### src/rtl/cpu_types_pkg.sv
// Shared CPU types: data word and the memory-stage request controller state/limits.
package cpu_types_pkg;

  localparam int unsigned WORD_W = 32;
  typedef logic [WORD_W-1:0] word_t;

  // Memory-stage request controller states
  typedef enum logic [1:0] {
    IDLE = 2'd0,
    REQ  = 2'd1,
    DONE = 2'd2,
    HALT = 2'd3
  } memctl_state_t;

  localparam int unsigned MEMCTL_STALL_CNT_W   = 32;
  localparam logic [MEMCTL_STALL_CNT_W-1:0] MEMCTL_STALL_CNT_MAX = '1;

endpackage

### src/rtl/mem_req_ctrl_sat_counter.sv
// Saturating up-counter with synchronous clear; holds at MAX instead of wrapping.
module sat_counter #(
  parameter int unsigned      WIDTH = 32,
  parameter logic [WIDTH-1:0] MAX   = '1
) (
  input  logic             CLK,
  input  logic             RST,
  input  logic             clr,
  input  logic             inc,
  output logic [WIDTH-1:0] count
);

  // Count up on inc until MAX; reset and clr both return to zero
  always_ff @(posedge CLK) begin
    if (RST || clr) begin
      count <= '0;
    end else if (inc && (count != MAX)) begin
      count <= count + WIDTH'(1);
    end
  end

endmodule

### src/rtl/mem_req_ctrl.sv
// Memory-stage request controller: drives registered dmemREN/dmemWEN to the data
// cache, waits for dhit, captures load data and steers MEM/WB enable/flush and the
// pipeline stall. Optional request watchdog enabled by MEM_REQ_TIMEOUT_EN.
module mem_req_ctrl
  import cpu_types_pkg::*;
#(
  parameter int unsigned ADDR_W = 32,
  parameter int unsigned DATA_W = 32
`ifdef MEM_REQ_TIMEOUT_EN
  , parameter int unsigned TIMEOUT_CYCLES = 1024
`endif
) (
  input  logic              CLK,
  input  logic              RST,
  input  logic              exmem_valid,
  input  logic              exmem_dREN,
  input  logic              exmem_dWEN,
  input  logic              exmem_halt,
  input  logic [ADDR_W-1:0] exmem_addr,
  input  logic [DATA_W-1:0] exmem_store,
  input  logic              dhit,
  input  logic [DATA_W-1:0] dmemload,
  output logic              dmemREN,
  output logic              dmemWEN,
  output logic [ADDR_W-1:0] dmemaddr,
  output logic [DATA_W-1:0] dmemstore,
  output logic [DATA_W-1:0] dmemload_o,
  output logic              memwb_en,
  output logic              memwb_flush,
  output logic              stall_o,
  output logic              halted,
  output logic [31:0]       stall_cnt,
  output logic              timeout_err
);

  memctl_state_t     state, state_n;
  logic              mem_op;
  logic              start_req;
  logic              req_done;
  logic [DATA_W-1:0] load_q;

  assign mem_op     = exmem_valid & (exmem_dREN | exmem_dWEN);
  assign dmemload_o = load_q;

  // Next-state and pipeline control; halt wins over a (illegal) concurrent mem op
  always_comb begin
    state_n     = state;
    memwb_en    = 1'b0;
    memwb_flush = 1'b0;
    stall_o     = 1'b0;
    start_req   = 1'b0;
    req_done    = 1'b0;
    case (state)
      IDLE: begin
        if (!exmem_valid) begin
          memwb_flush = 1'b1;
        end else if (exmem_halt) begin
          memwb_en = 1'b1;
          state_n  = HALT;
        end else if (mem_op) begin
          stall_o   = 1'b1;
          start_req = 1'b1;
          state_n   = REQ;
        end else begin
          memwb_en = 1'b1;
        end
      end
      REQ: begin
        stall_o = 1'b1;
        if (dhit) begin
          req_done = 1'b1;
          state_n  = DONE;
        end
      end
      DONE: begin
        memwb_en = 1'b1;
        state_n  = IDLE;
      end
      HALT: begin
        stall_o = 1'b1;
      end
      default: state_n = IDLE;
    endcase
  end

  // State register, cache request registers, load capture and halt flag
  always_ff @(posedge CLK) begin
    if (RST) begin
      state     <= IDLE;
      dmemREN   <= 1'b0;
      dmemWEN   <= 1'b0;
      dmemaddr  <= '0;
      dmemstore <= '0;
      load_q    <= '0;
      halted    <= 1'b0;
    end else begin
      state <= state_n;
      if (start_req) begin
        dmemREN   <= exmem_dREN & ~exmem_dWEN;
        dmemWEN   <= exmem_dWEN;
        dmemaddr  <= exmem_addr;
        dmemstore <= exmem_store;
      end
      if (req_done) begin
        dmemREN <= 1'b0;
        dmemWEN <= 1'b0;
        if (dmemREN) begin
          load_q <= dmemload;
        end
      end
      if (state_n == HALT) begin
        halted <= 1'b1;
      end
    end
  end

  // Cycles spent with the pipeline frozen
  sat_counter #(
    .WIDTH (MEMCTL_STALL_CNT_W),
    .MAX   (MEMCTL_STALL_CNT_MAX)
  ) u_stall_cnt (
    .CLK   (CLK),
    .RST   (RST),
    .clr   (1'b0),
    .inc   (stall_o),
    .count (stall_cnt)
  );

`ifdef MEM_REQ_TIMEOUT_EN
  logic        wait_inc;
  logic [31:0] wait_cnt;

  assign wait_inc = (state == REQ) & ~dhit;

  // Wait cycles of the current request; restarts each time a request is issued
  sat_counter #(
    .WIDTH (32),
    .MAX   (32'hFFFF_FFFF)
  ) u_wait_cnt (
    .CLK   (CLK),
    .RST   (RST),
    .clr   (start_req),
    .inc   (wait_inc),
    .count (wait_cnt)
  );

  // Sticky flag set on the edge where the wait count reaches TIMEOUT_CYCLES
  always_ff @(posedge CLK) begin
    if (RST) begin
      timeout_err <= 1'b0;
    end else if (wait_inc && (wait_cnt >= 32'(TIMEOUT_CYCLES - 1))) begin
      timeout_err <= 1'b1;
    end
  end
`else
  assign timeout_err = 1'b0;
`endif

endmodule

### config.mk
export PLATFORM = ihp-sg13g2
export DESIGN_NAME = mem_req_ctrl
export DESIGN_NICKNAME = d
export VERILOG_FILES = /design/src/rtl/cpu_types_pkg.sv /design/src/rtl/mem_req_ctrl_sat_counter.sv /design/src/rtl/mem_req_ctrl.sv
export SDC_FILE = /design/constraint.sdc
export NUM_CORES = 1
export LEC_CHECK = 0
export BUFFER_PORTS_ARGS = -buffer_cell sg13g2_buf_2
export CORE_MARGIN = 35
export CORE_UTILIZATION = 25
export DETAILED_ROUTE_END_ITERATION = 8
export PLACE_DENSITY = 0.53
export SYNTH_ARGS = -nofsm -noshare
export SYNTH_HDL_FRONTEND = slang
export SYNTH_SLANG_ARGS = --single-unit
export TNS_END_PERCENT = 5
### constraint.sdc
create_clock -name CLK -period 1.9 [get_ports CLK]
set_input_delay 0.475 -clock CLK [delete_from_list [all_inputs] [get_ports CLK]]
set_output_delay 0.475 -clock CLK [all_outputs]
set_load 0.02 [all_outputs]
== After elaboration in Yosys (flattened, before gate mapping) ==
Cells that the tools add are included.

* Bits in registers: 133
* Bits of input ports: 103
* Output and inout port bits: 135
* Logic and storage cells: 41

* Add/sub/neg operators: 1
* Equal/unequal tests: 5
* Muxes and demuxes: 18
* Bitwise gates (word level): 4
* Reduce and logical (&&, ||, !) cells: 5

{| class="wikitable"
|+ Operators with widths
! kind !! count
|-
| $add A32 B1 Y32 const B || 1
|-
| $ne A32 B32 Y1 const B || 1
|-
| $mux W1 || 11
|-
| $mux W2 || 4
|-
| $eq A2 B2 Y1 const B || 3
|-
| $pmux W2 S3 || 1
|-
| $pmux W1 S2 || 2
|-
| $reduce_or A2 Y1 || 2
|-
| $and A1 B1 Y1 || 2
|-
| $eq A2 B1 Y1 const B || 1
|-
| $logic_not A2 Y1 || 1
|-
| $reduce_and A2 Y1 || 1
|-
| $logic_and A1 B1 Y1 || 1
|-
| $not A1 Y1 || 1
|-
| $or A1 B1 Y1 || 1
|}

== Depth between registers and ports, before layout ==
Gate-level depths: netlist of run 1.

* Depth in word-level cells: 7
* Mapped depth: 9
* Depth with buffers taken out: 7

== Cells and area by module ==
Synthesis of run 1 repeated with hierarchy kept, for this count alone.

* Cell total of the unflattened synthesis: 652
* Area total of the unflattened synthesis: 11579.5 µm²

{| class="wikitable"
|+ Modules (own cells, without submodules)
! module !! instances !! cells an instance !! area each (µm²) !! sequential area each (µm²)
|-
| mem_req_ctrl || 1 || 458 || 8348.0 || 4947.9
|-
| sat_counter || 1 || 194 || 3231.4 || 1567.6
|}

== Worst setup path after synthesis of run 1 ==
OpenSTA, ideal clock, no wires.

* Path kind: input-to-reg
* Start point: input exmem_valid
* End point: register u_stall_cnt.count[27]
* Library setup time: 0.126 ns
* Arrival time: 1.342 ns
* Required time: 1.774 ns
* Slack: 0.432 ns
* Stages: 8
* Buffers on the path: 1
* Cells stage by stage: nand2b_1 nor3_2 nor2_2 inv_2 nand4_1 buf_4 or3_1 a21oi_2

* Cells in the longest elaborated chain, start to end: 6

{| class="wikitable"
|+ RTL lines
! element !! line !! RTL
|-
| start: declaration || mem_req_ctrl.sv:15 || <nowiki>input logic exmem_valid,</nowiki>
|-
| $and A1 B1 Y1 || mem_req_ctrl.sv:42 || <nowiki>assign mem_op = exmem_valid & (exmem_dREN | exmem_dWEN);</nowiki>
|-
| $mux W1 || mem_req_ctrl.sv:60 || <nowiki>end else if (mem_op) begin</nowiki>
|-
| $mux W1 || mem_req_ctrl.sv:57 || <nowiki>end else if (exmem_halt) begin</nowiki>
|-
| $mux W1 * || mem_req_ctrl.sv:55 || <nowiki>if (!exmem_valid) begin</nowiki>
|-
| $pmux W1 S2 * || mem_req_ctrl.sv:53 || <nowiki>case (state)</nowiki>
|-
| named net stall_o || mem_req_ctrl.sv:30 || <nowiki>output logic stall_o,</nowiki>
|-
| $logic_and A1 B1 Y1 * || mem_req_ctrl_sat_counter.sv:17 || <nowiki>end else if (inc && (count != MAX)) begin</nowiki>
|-
| end signal: assignment || mem_req_ctrl_sat_counter.sv:18 || <nowiki>count <= count + WIDTH'(1);</nowiki>
|-
| end: declaration || mem_req_ctrl_sat_counter.sv:10 || <nowiki>output logic [WIDTH-1:0] count</nowiki>
|}

Mark *: on every way through the listed nets, which the timed path passes. The rest lies on a longest branch.
A chain may end at the register's enable or synchronous reset.

== Worst setup path after layout of run 1 ==
* Start point: register state[1]
* End point: output stall_o

* Cells in the longest elaborated chain, start to end: 3
* Elaborated cells on any way between the ends: 5
* Those cells by class: eq/ne: 2; mux: 1; reduce/logical: 2

{| class="wikitable"
|+ RTL lines
! element !! line !! RTL
|-
| start: declaration || mem_req_ctrl.sv:36 || <nowiki>memctl_state_t state, state_n;</nowiki>
|-
| start signal: assignment || mem_req_ctrl.sv:97 || <nowiki>state <= state_n;</nowiki>
|-
| $eq A2 B1 Y1 or $eq A2 B2 Y1 (tied branches) || mem_req_ctrl.sv:53 ||
|-
| $reduce_or A2 Y1 (no source line) || - ||
|-
| $pmux W1 S2 * || mem_req_ctrl.sv:53 ||
|-
| end: declaration || mem_req_ctrl.sv:30 ||
|}

Mark *: on every way between the ends. The rest lies on a longest branch, timed or not.

==> results of run 1 <==
[worst max-delay path: stages, from the launching register on]
cell and delay [ns]:
dfrbpq_1 0.20, nand2b_1 0.14, nor3_2 0.21, nor2_2 0.09, inv_2 0.05, buf_2 0.11
[stage by stage]
| step | instance area [sq um] | setup WS, ns |
|---|---|---|
| floorplan | 12100 | 0.432 |
| CTS | 15900 | 0.206 |
| global route | 15900 | 0.0901 |
| detailed placement | 14300 | 0.160 |
| global placement | 14300 | 0.195 |
| finish | 15900 | 0.271 |
[registers in the layout, summed over array words and instances (netlist names)]
signal             flops
dmemstore             32
dmemaddr              32
dmemload_o            32
state                  2
halted                 1
dmemREN                1
dmemWEN                1
u_stall_cnt.count     32
[cell type report]
type | count | area [sq um]
timing repair buffer | 303 | 2670
clock inverter | 5 | 27.2
inverter | 13 | 72.6
multi-input combinational | 461 | 4100
tie | 134 | 973
fill | 2865 | 28000
clock buffer | 49 | 1500
sequential | 133 | 6520
[layer usage]
layer | up-vias | GRT usage [%]
Metal5 | - | 0
Metal3 | 46 | 8.90
Metal4 | 0 | 0
Metal1 | 3012 | -
Metal2 | 2475 | 13.3
[report_power, final]
part | internal [mW] | switching, mW | total, mW
clock network | 2.50 | 1.06 | 3.56
registers | 3.89 | 0.0272 | 3.91
logic | 0.151 | 0.243 | 0.393
[kinds of logic (layout without fill, tap and decap cells)]
| kind of cell | Yosys count | in the layout |
|---|---|---|
| mux | 10 | 10 |
| buf+inv | 62 | 370 |
| other cells | 2 | 134 |
| compound gates | 125 | 125 |
| xor+xnor | 14 | 14 |
| flops | 133 | 133 |
| simple gates | 312 | 312 |
[layout by cell type, fill, tap and decap left out, drive strengths merged, types with 3 or more instances in the layout]
master,instances
o21ai,13
nand3,10
nor4,10
or3,5
and3,3
tiehi,133
xnor2,14
and2,4
nor3,8
nor2,33
and4,4
nand2b,6
inv,18
nand2,206
nor2b,12
buf,352
mux2,10
dfrbpq,133
nand4,9
a21oi,112
[final timing paths]
check | startpoint | end | slack (ns) | cells after the start
max reg2reg | u_stall_cnt.count[0] | u_stall_cnt.count[25] | 0.39 | 7
min | exmem_addr[7] | dmemaddr[7] | 0.27 | 3
min reg2reg | dmemaddr[7] | dmemaddr[7] | 0.29 | 2
max | state[1] | stall_o | 0.27 | 5
==> run_results.csv, run 1 <==
group,metric,value,unit
status,status,"finished, violations left",
status,violations,"fanout limit",
clock_tree,cts_buffers,49,
clock_tree,post_cts_resized,0,
global_route,antenna_found_initial,0,
clock_tree,cts_setup_buffers,0,
floorplanning,fp-row-count,55,
timing,worst_pin_slew,0.269,ns
setup_path,worstSetupStartpointType,"flop",
clock_tree,cts_max_path_buffers,3,
floorplanning,die_h,281,um
yosys,ys_ff_latch,133,
timing,slew_viol_final,0,
floorplanning,die_area,79000,sq um
route,drt-metal2-wl,17800,um
clock_tree,clock_sinks,133,
yosys,synth_compound_area_share,10.5,%
timing,setup_tns,0,ns
clock_tree,insertion_delay,0.37,ns
floorplanning,die_x,281,um
route,avgRoutedWirePerCell,29.9,um
timing,finalSetupViolations,0,
yosys,synth_comb_area_leader,"simple AND/OR/NAND/NOR gates",
power_and_ir_drop,total_power,7.87,mW
route,viasPerCell,5.04,
yosys,yosys.area_share.simple,22.9,%
cells_and_area,utilization,36.2,%
timing,max_freq,614,MHz
yosys,synthesis.instances,658,
timing,whs,0.274,ns
cells_and_area,final_nets,1198,
timing,relSlewSlack,89.3,%
timing,min_period_over_period,85.7,%
placed_design,dp.cells,1044,
clock_tree,path_clk_slew,0.02,ns
floorplanning,nWellTaps,0,
yosys,synthDominantCellAreaShare,58.5,%
yosys,syn-mean-instance-area,16.9,sq um
cells_and_area,fin_cells,1098,
route,dr_wl_metal4,394,um
timing,hold_viol,0,
yosys,yosys_most_used_dff,"dfrbpq_1",
placed_design,gp_congestion,0.556,
flow_run,cap_violations,0,
floorplanning,core_area,43800,sq um
yosys,ys_seq_area_share,58.5,%
route,drt_iter0_drc,205,
cells_and_area,antennaDiodeCount,0,
power_and_ir_drop,irDropWorstVdd,0.00656,V
placed_design,dp_hpwl,27200,um
yosys,ys_warn_count,1,
placed_design,port_buffers,236,
route,vias,5533,
global_route,grt_pass1_vias,5921,
route,wl,32800,um
yosys,synth_xor_xnor_area_share,1.82,%
route,drtPass1Iterations,5,
cells_and_area,final_layout_size_suffix_gt1_share,28.2,%
route,drt_drc_violations_left,0,
power_and_ir_drop,cellLeakagePower,1820,nW
timing,final.min_clock_period,1.63,ns
yosys,yosysTopAreaCell,"dfrbpq_1",
route,antenna_left,0,
global_route,grt_pass1_wl,47300,um
setup_path,crit_fanout,4,
global_route,grtUsageTotal,5.44,%
floorplanning,boundaryPins,238,
setup_path,cp.required,1.42,ns
worst_hold_path,hold_class,"input pin to flop",
setup_path,crit_type,"flop to output port",
power_and_ir_drop,powerDensity,496,nW/um^2
timing,final.setup_skew,0.00936,ns
clock_tree,cts_root_buf,"buf_8",
yosys,synth_most_common_cell,"nand2_1",
yosys,synth_cell_types,33,
clock_tree,h-tree-depth,5,
setup_path,end_kind,"output port",
timing,rsz0062_at_grt,"false",
clock_tree,cts_hold_buf,0,
floorplanning,initial_core_util,25.4,%
yosys,synthTopCellsByArea,"dfrbpq_1 59%, nand2_1 13%, a21oi_1 8.6%",
global_route,grt_max_degree,17,
yosys,muxShareOfSynthArea,1.63,%
route,dr_wl_metal3,14600,um
timing,drv_fanout,1,
yosys,synth_common_cells,"205 x nand2_1, 133 x dfrbpq_1, 106 x a21oi_1",
yosys,synthesis.area,11100,sq um
global_route,grt_overflow,0,
setup_path,critical_path_arrival,1.15,ns
cells_and_area,syn_to_final_growth,42.4,%
route,top_layer,"Metal4",
clock_tree,cts_tree,"built",
Note: power is estimated with default switching activity, not from simulation.
==> run 2: changes to the inputs <==
--- a/config.mk
+++ b/config.mk
@@ -10,6 +10,7 @@
 export CORE_UTILIZATION = 25
 export DETAILED_ROUTE_END_ITERATION = 8
 export PLACE_DENSITY = 0.53
+export RECOVER_POWER = 25
 export SYNTH_ARGS = -nofsm -noshare
 export SYNTH_HDL_FRONTEND = slang
 export SYNTH_SLANG_ARGS = --single-unit
==> run_results.csv, run 2 (same netlist as run 1, synthesis figures left out) <==
group,metric,value,unit
status,status,"finished, violations left",
status,violations,"fanout limit",
floorplanning,die_x,281,um
timing,drv_fanout,1,
power_and_ir_drop,cellLeakagePower,1820,nW
global_route,grt_max_degree,17,
clock_tree,path_clk_slew,0.02,ns
placed_design,port_buffers,236,
route,drtPass1Iterations,4,
setup_path,critical_path_arrival,1.16,ns
global_route,grt_pass1_wl,47300,um
floorplanning,initial_core_util,25.4,%
cells_and_area,final_nets,1198,
timing,worst_pin_slew,0.260,ns
timing,slew_viol_final,0,
clock_tree,cts_buffers,49,
timing,final.setup_skew,0.0102,ns
timing,max_freq,613,MHz
timing,final.min_clock_period,1.63,ns
route,antenna_left,0,
timing,setup_tns,0,ns
timing,relSlewSlack,89.6,%
clock_tree,cts_root_buf,"buf_8",
power_and_ir_drop,pwr-share-seq,49.8,%
cells_and_area,layout_common_cells,"205 x nand2_1, 183 x buf_2, 133 x dfrbpq_1, 133 x tiehi, 118 x buf_1",
power_and_ir_drop,irDropWorstVdd,0.00691,V
route,viasPerCell,5.00,
setup_path,crit_type,"flop to output port",
clock_tree,h-tree-depth,5,
clock_tree,cts_hold_buf,0,
worst_hold_path,hold_class,"input pin to flop",
clock_tree,insertion_delay,0.37,ns
power_and_ir_drop,powerDensity,499,nW/um^2
clock_tree,cts_setup_buffers,0,
timing,min_period_over_period,85.8,%
cells_and_area,final_layout_size_suffix_gt1_share,22.7,%
global_route,antenna_found_initial,0,
timing,finalSetupViolations,0,
cells_and_area,syn_to_final_growth,41.4,%
clock_tree,post_cts_resized,0,
setup_path,slowest_stage,"nor3_2",
clock_tree,cts_max_path_buffers,3,
setup_path,cpPeakStageDelay,0.21,ns
placed_design,placed_cell_area,14300,sq um
route,avgRoutedWirePerCell,29.8,um
setup_path,end_kind,"output port",
floorplanning,die_area,79000,sq um
cells_and_area,fin_area,15700,sq um
placed_design,dp_hpwl,27200,um
floorplanning,nWellTaps,0,
route,vias,5493,
power_and_ir_drop,comb_power_share,4.9,%
power_and_ir_drop,sw_frac_of_total,16.9,%
route,drt_drc_violations_left,0,
flow_run,cap_violations,0,
cells_and_area,final_common_cell,"nand2_1",
setup_path,worstSetupStartpointType,"flop",
clock_tree,clock_sinks,133,
power_and_ir_drop,clkPwrFrac,45.4,%
setup_path,crit_fanout,4,
setup_path,cp.required,1.42,ns
cells_and_area,antennaDiodeCount,0,
floorplanning,fp-row-count,55,
power_and_ir_drop,total_power,7.86,mW
global_route,grt_pass1_vias,5921,
floorplanning,core_area,43800,sq um
global_route,grtUsageTotal,5.44,%
setup_path,crit_family,"simple AND/OR/NAND/NOR gates",
floorplanning,die_h,281,um
route,wl,32700,um
global_route,grt_overflow,0,
placed_design,gp_congestion,0.556,
timing,hold_viol,0,
setup_path,crit_path_cell_trace,"nand2b_1 -> nor3_2 -> nor2_2 -> inv_2 -> buf_2",
clock_tree,cts_tree,"built",
power_and_ir_drop,power.internal,6.53,mW
setup_path,critical_path_buf_inv_count,2,
timing,rsz0062_at_grt,"false",
power_and_ir_drop,p_sw,1.33,mW
floorplanning,boundaryPins,238,
route,drt_iter0_drc,191,
[run 2: cell types whose count changed in the layout (fill, tap and decap cells not counted)]
cell,previous run,this run
buf_1,57,118
buf_2,244,183
[run 2: through the flow]
step / util, % / hold WS [ns] / instances / setup WS (ns)
after global placement: 32.7 / 0.282 / 1044 / 0.195
final: 35.9 / 0.273 / 1098 / 0.269
after global routing: 35.9 / 0.215 / 1098 / 0.0901
after detailed placement: 32.7 / 0.286 / 1044 / 0.160
after CTS: 36.2 / 0.225 / 1098 / 0.206
after floorplan: - / 0.333 / 790 / 0.432
[run 2: power groups by stage]
stage	Clock (mW)	Combinational [mW]	Sequential, mW
2_1_floorplan	0	0.159	3.97
3_3_place_gp	0	0.398	3.94
3_5_place_dp	0	0.399	3.94
4_1_cts	3.65	0.400	3.91
5_1_grt	3.79	0.434	3.92
6_report	3.57	0.385	3.91
[run 2: final cells by class]
cell class,instances,area (sq um)
tie cells,134,973
fillers,2880,28100
repair buffers,303,2550
flip-flops and latches,133,6520
inverters,13,72.6
clock buffers,49,1500
clock inverters,5,27.2
multi-input cells,461,4100
[run 2: per-layer routing]
metal / GRT usage [%] / up-vias / wire length [um]
Metal2: 13.3 / 2450 / 17800
Metal1: - / 3013 / -
Metal3: 8.90 / 30 / 14500
Metal4: 0 / 0 / 361
Metal5: 0 / - / 0
[run 2: final timing paths]
| check | cells past startpoint | slack (ns) | endpoint | start |
|---|---|---|---|---|
| max | 5 | 0.27 | stall_o | state[1] |
| min | 3 | 0.27 | dmemaddr[7] | exmem_addr[7] |
| max reg2reg | 7 | 0.39 | u_stall_cnt.count[25] | u_stall_cnt.count[0] |
| min reg2reg | 2 | 0.29 | dmemload_o[12] | dmemload_o[12] |
[run 2: worst min-delay path, cell delays in order]
cell	delay, ns
buf_2	0.06
nand2_1	0.03
a21oi_1	0.05
==> run 3: changes to the inputs <==
--- a/config.mk
+++ b/config.mk
@@ -5,11 +5,12 @@
 export SDC_FILE = /design/constraint.sdc
 export NUM_CORES = 1
 export LEC_CHECK = 0
-export BUFFER_PORTS_ARGS = -buffer_cell sg13g2_buf_2
+export ABC_AREA = 1
 export CORE_MARGIN = 35
-export CORE_UTILIZATION = 25
+export CORE_UTILIZATION = 40
 export DETAILED_ROUTE_END_ITERATION = 8
-export PLACE_DENSITY = 0.53
+export DONT_BUFFER_PORTS = 1
+export PLACE_DENSITY = 0.65
 export RECOVER_POWER = 25
 export SYNTH_ARGS = -nofsm -noshare
 export SYNTH_HDL_FRONTEND = slang
==> run_results.csv, run 3 <==
group,metric,value,unit
status,status,"finished, violations left",
status,violations,"fanout limit, setup timing",
floorplanning,nWellTaps,0,
clock_tree,clock_sinks,133,
setup_path,worstSetupStartpointType,"flop",
timing,rsz0062_at_grt,"true",
setup_path,crit_top_cell,"nor3_2",
route,drtPass1Iterations,4,
yosys,synthDominantCellAreaShare,59.4,%
global_route,gr-usage-metal3,11.3,%
setup_path,slowest_stage,"nand4_1",
power_and_ir_drop,powerDensity,572,nW/um^2
clock_tree,cts_max_path_buffers,3,
global_route,antenna_found_initial,0,
timing,hold_viol,0,
setup_path,crit_type,"flop to flop",
global_route,grt_max_degree,17,
route,drt_iter0_drc,206,
power_and_ir_drop,irDropWorstVdd,0.00701,V
timing,final.min_clock_period,2.00,ns
clock_tree,path_clk_slew,0.03,ns
setup_path,cp.required,2.14,ns
yosys,synth_most_common_cell,"dfrbpq_1",
yosys,ys_ff_latch,133,
flow_run,cap_violations,0,
route,avgRoutedWirePerCell,30.8,um
floorplanning,boundaryPins,238,
worst_hold_path,hold_class,"input pin to flop",
yosys,synth_cell_types,27,
yosys,synthesis.area,11000,sq um
cells_and_area,syn_to_final_growth,27.9,%
power_and_ir_drop,cellLeakagePower,877,nW
placed_design,gp_congestion,0.588,
power_and_ir_drop,comb_power_share,4.5,%
timing,max_freq,500,MHz
setup_path,rr_startpoint,"u_stall_cnt.count[2]",
route,drt_drc_violations_left,0,
yosys,synthTopCellsByArea,"dfrbpq_1 59%, a21oi_1 11%, o21ai_1 9.7%",
timing,min_period_over_period,105,%
yosys,ys_warn_count,1,
clock_tree,insertion_delay,0.38,ns
setup_path,crit_start,"u_stall_cnt.count[2]",
floorplanning,initial_core_util,40.9,%
timing,whs,0.164,ns
timing,finalWorstSetupSlack,-0.102,ns
cells_and_area,fin_area,14000,sq um
timing,final.setup_skew,0.0175,ns
cells_and_area,final_layout_size_suffix_gt1_share,9.19,%
yosys,yosysTopAreaCell,"dfrbpq_1",
global_route,busiest_layer,"Metal2",
floorplanning,die_h,236,um
setup_path,cpPeakStageDelay,0.21,ns
cells_and_area,antennaDiodeCount,0,
yosys,synth_common_cells,"133 x dfrbpq_1, 131 x inv_1, 129 x a21oi_1",
floorplanning,die_x,236,um
floorplanning,core_area,26800,sq um
setup_path,critical_path_arrival,2.24,ns
timing,slew_viol_final,0,
power_and_ir_drop,pwr-share-seq,51.4,%
yosys,syn-mean-instance-area,16.2,sq um
global_route,grt_pass1_vias,5078,
power_and_ir_drop,clkPwrFrac,44.0,%
clock_tree,cts_tree,"built",
global_route,grtUsageTotal,6.69,%
timing,finalSetupViolations,31,
setup_path,end_kind,"flop",
power_and_ir_drop,power.internal,6.60,mW
placed_design,placed_cell_area,12500,sq um
route,antenna_left,0,
global_route,gr-usage-metal2,15.9,%
yosys,yosys_most_used_dff,"dfrbpq_1",
cells_and_area,layout_common_cells,"136 x inv_1, 133 x tiehi, 130 x dfrbpq_1",
placed_design,dp_hpwl,23600,um
setup_path,crit_path_cell_trace,"nand3_1 -> nor3_2 -> nand4_1 -> nor3_2 -> nand4_1 -> nor3_2 -> nand3_1 -> nor3_2 -> nand3_1 -> nor3_2 -> nor2b_2 -> buf_2 -> buf_2 -> o21ai_1 -> a21oi_1",
setup_path,crit_fanout,4,
global_route,grt_overflow,0,
route,viasPerCell,5.46,
yosys,ys_seq_area_share,59.4,%
clock_tree,h-tree-depth,5,
floorplanning,die_area,55500,sq um
timing,relSlewSlack,80.6,%
setup_path,crit_family,"simple AND/OR/NAND/NOR gates",
global_route,grt_pass1_wl,40000,um
route,wl,28500,um
clock_tree,cts_setup_buffers,0,
placed_design,port_buffers,0,
floorplanning,fp-row-count,43,
global_route,grtUsagemetal4,0,%
cells_and_area,final_nets,1025,
power_and_ir_drop,sw_frac_of_total,17.7,%
timing,worst_pin_slew,0.487,ns
timing,drv_fanout,1,
yosys,synthesis.instances,676,
worst_hold_path,hp-start,"RST",
clock_tree,cts_buffers,49,
route,vias,5052,
power_and_ir_drop,p_sw,1.42,mW
setup_path,critical_path_buf_inv_count,2,
cells_and_area,fillers,1524,
clock_tree,cts_root_buf,"buf_8",
cells_and_area,final_common_cell,"inv_1",
run 3: worst reg2reg max path, delay by kind of cell (launching register included):
family | cells | stage delay, ns
buf+inv | 2 | 0.19
simple gates | 11 | 1.35
compound gates | 2 | 0.15
flops | 1 | 0.19
run 3: path summary, 6_finish.rpt:
check                               end  slack, ns  depth (start not counted)
hold reg to reg    u_stall_cnt.count[7]       0.33                          2
setup reg to reg  u_stall_cnt.count[20]      -0.10                         15
setup / recovery  u_stall_cnt.count[20]      -0.10                         15
hold / removal    u_stall_cnt.count[31]       0.16                          1
run 3: cell type report:
cell class | count | area (sq um) | area share (%)
clock buffers | 49 | 1500 | 10.7
clock inverters | 5 | 27.2 | 0.194
inverters | 132 | 724 | 5.16
multi-input cells | 365 | 3390 | 24.2
flip-flops and latches | 133 | 6520 | 46.5
tie cells | 134 | 973 | 6.93
repair buffers | 107 | 889 | 6.34
run 3: cell families after synthesis:
family / count (synthesis) / share of synthesized area (%)
xor gates and xnor gates: 11 / 1.46
DFF: 133 / 59.4
other: 2 / 0.132
AOI/OAI and AO/OA: 247 / 20.4
and+or+nand+nor: 107 / 8.60
buffers and inverters: 176 / 9.96
run 3: timing repair:
action                                  in CTS  in global routing
gates resized for setup                      9                  6
pin swaps                                    5                  3
hold buffers                                 0                  0
endpoints found under the setup margin      32                 32
run 3: metal layers:
metal,vias to the layer above,wire (um)
Metal1,2674,-
Metal2,2321,14700
Metal3,57,13500
Metal4,0,402
Metal5,-,0
run 3: power by group through the flow:
stage	clock network [mW]	logic [mW]	registers [mW]
finish	3.53	0.365	4.13
global route	3.74	0.418	4.14
CTS	3.58	0.363	4.13
detailed placement	0	0.358	4.16
global placement	0	0.350	4.16
floorplan	0	0.244	4.13
run 3: per-stage QoR:
step	setup TNS [ns]	total power [mW]	utilization, %	cells	worst slack (ns)
finish	-2.07	8.03	52.3	925	-0.102
global route	-8.73	8.30	52.3	925	-0.314
CTS	-1.25	8.08	52.3	925	-0.0714
detailed placement	-1.25	4.52	46.4	871	-0.0785
global placement	-0.265	4.51	46.4	871	-0.0875
floorplan	-7.97	4.37	-	808	-0.293
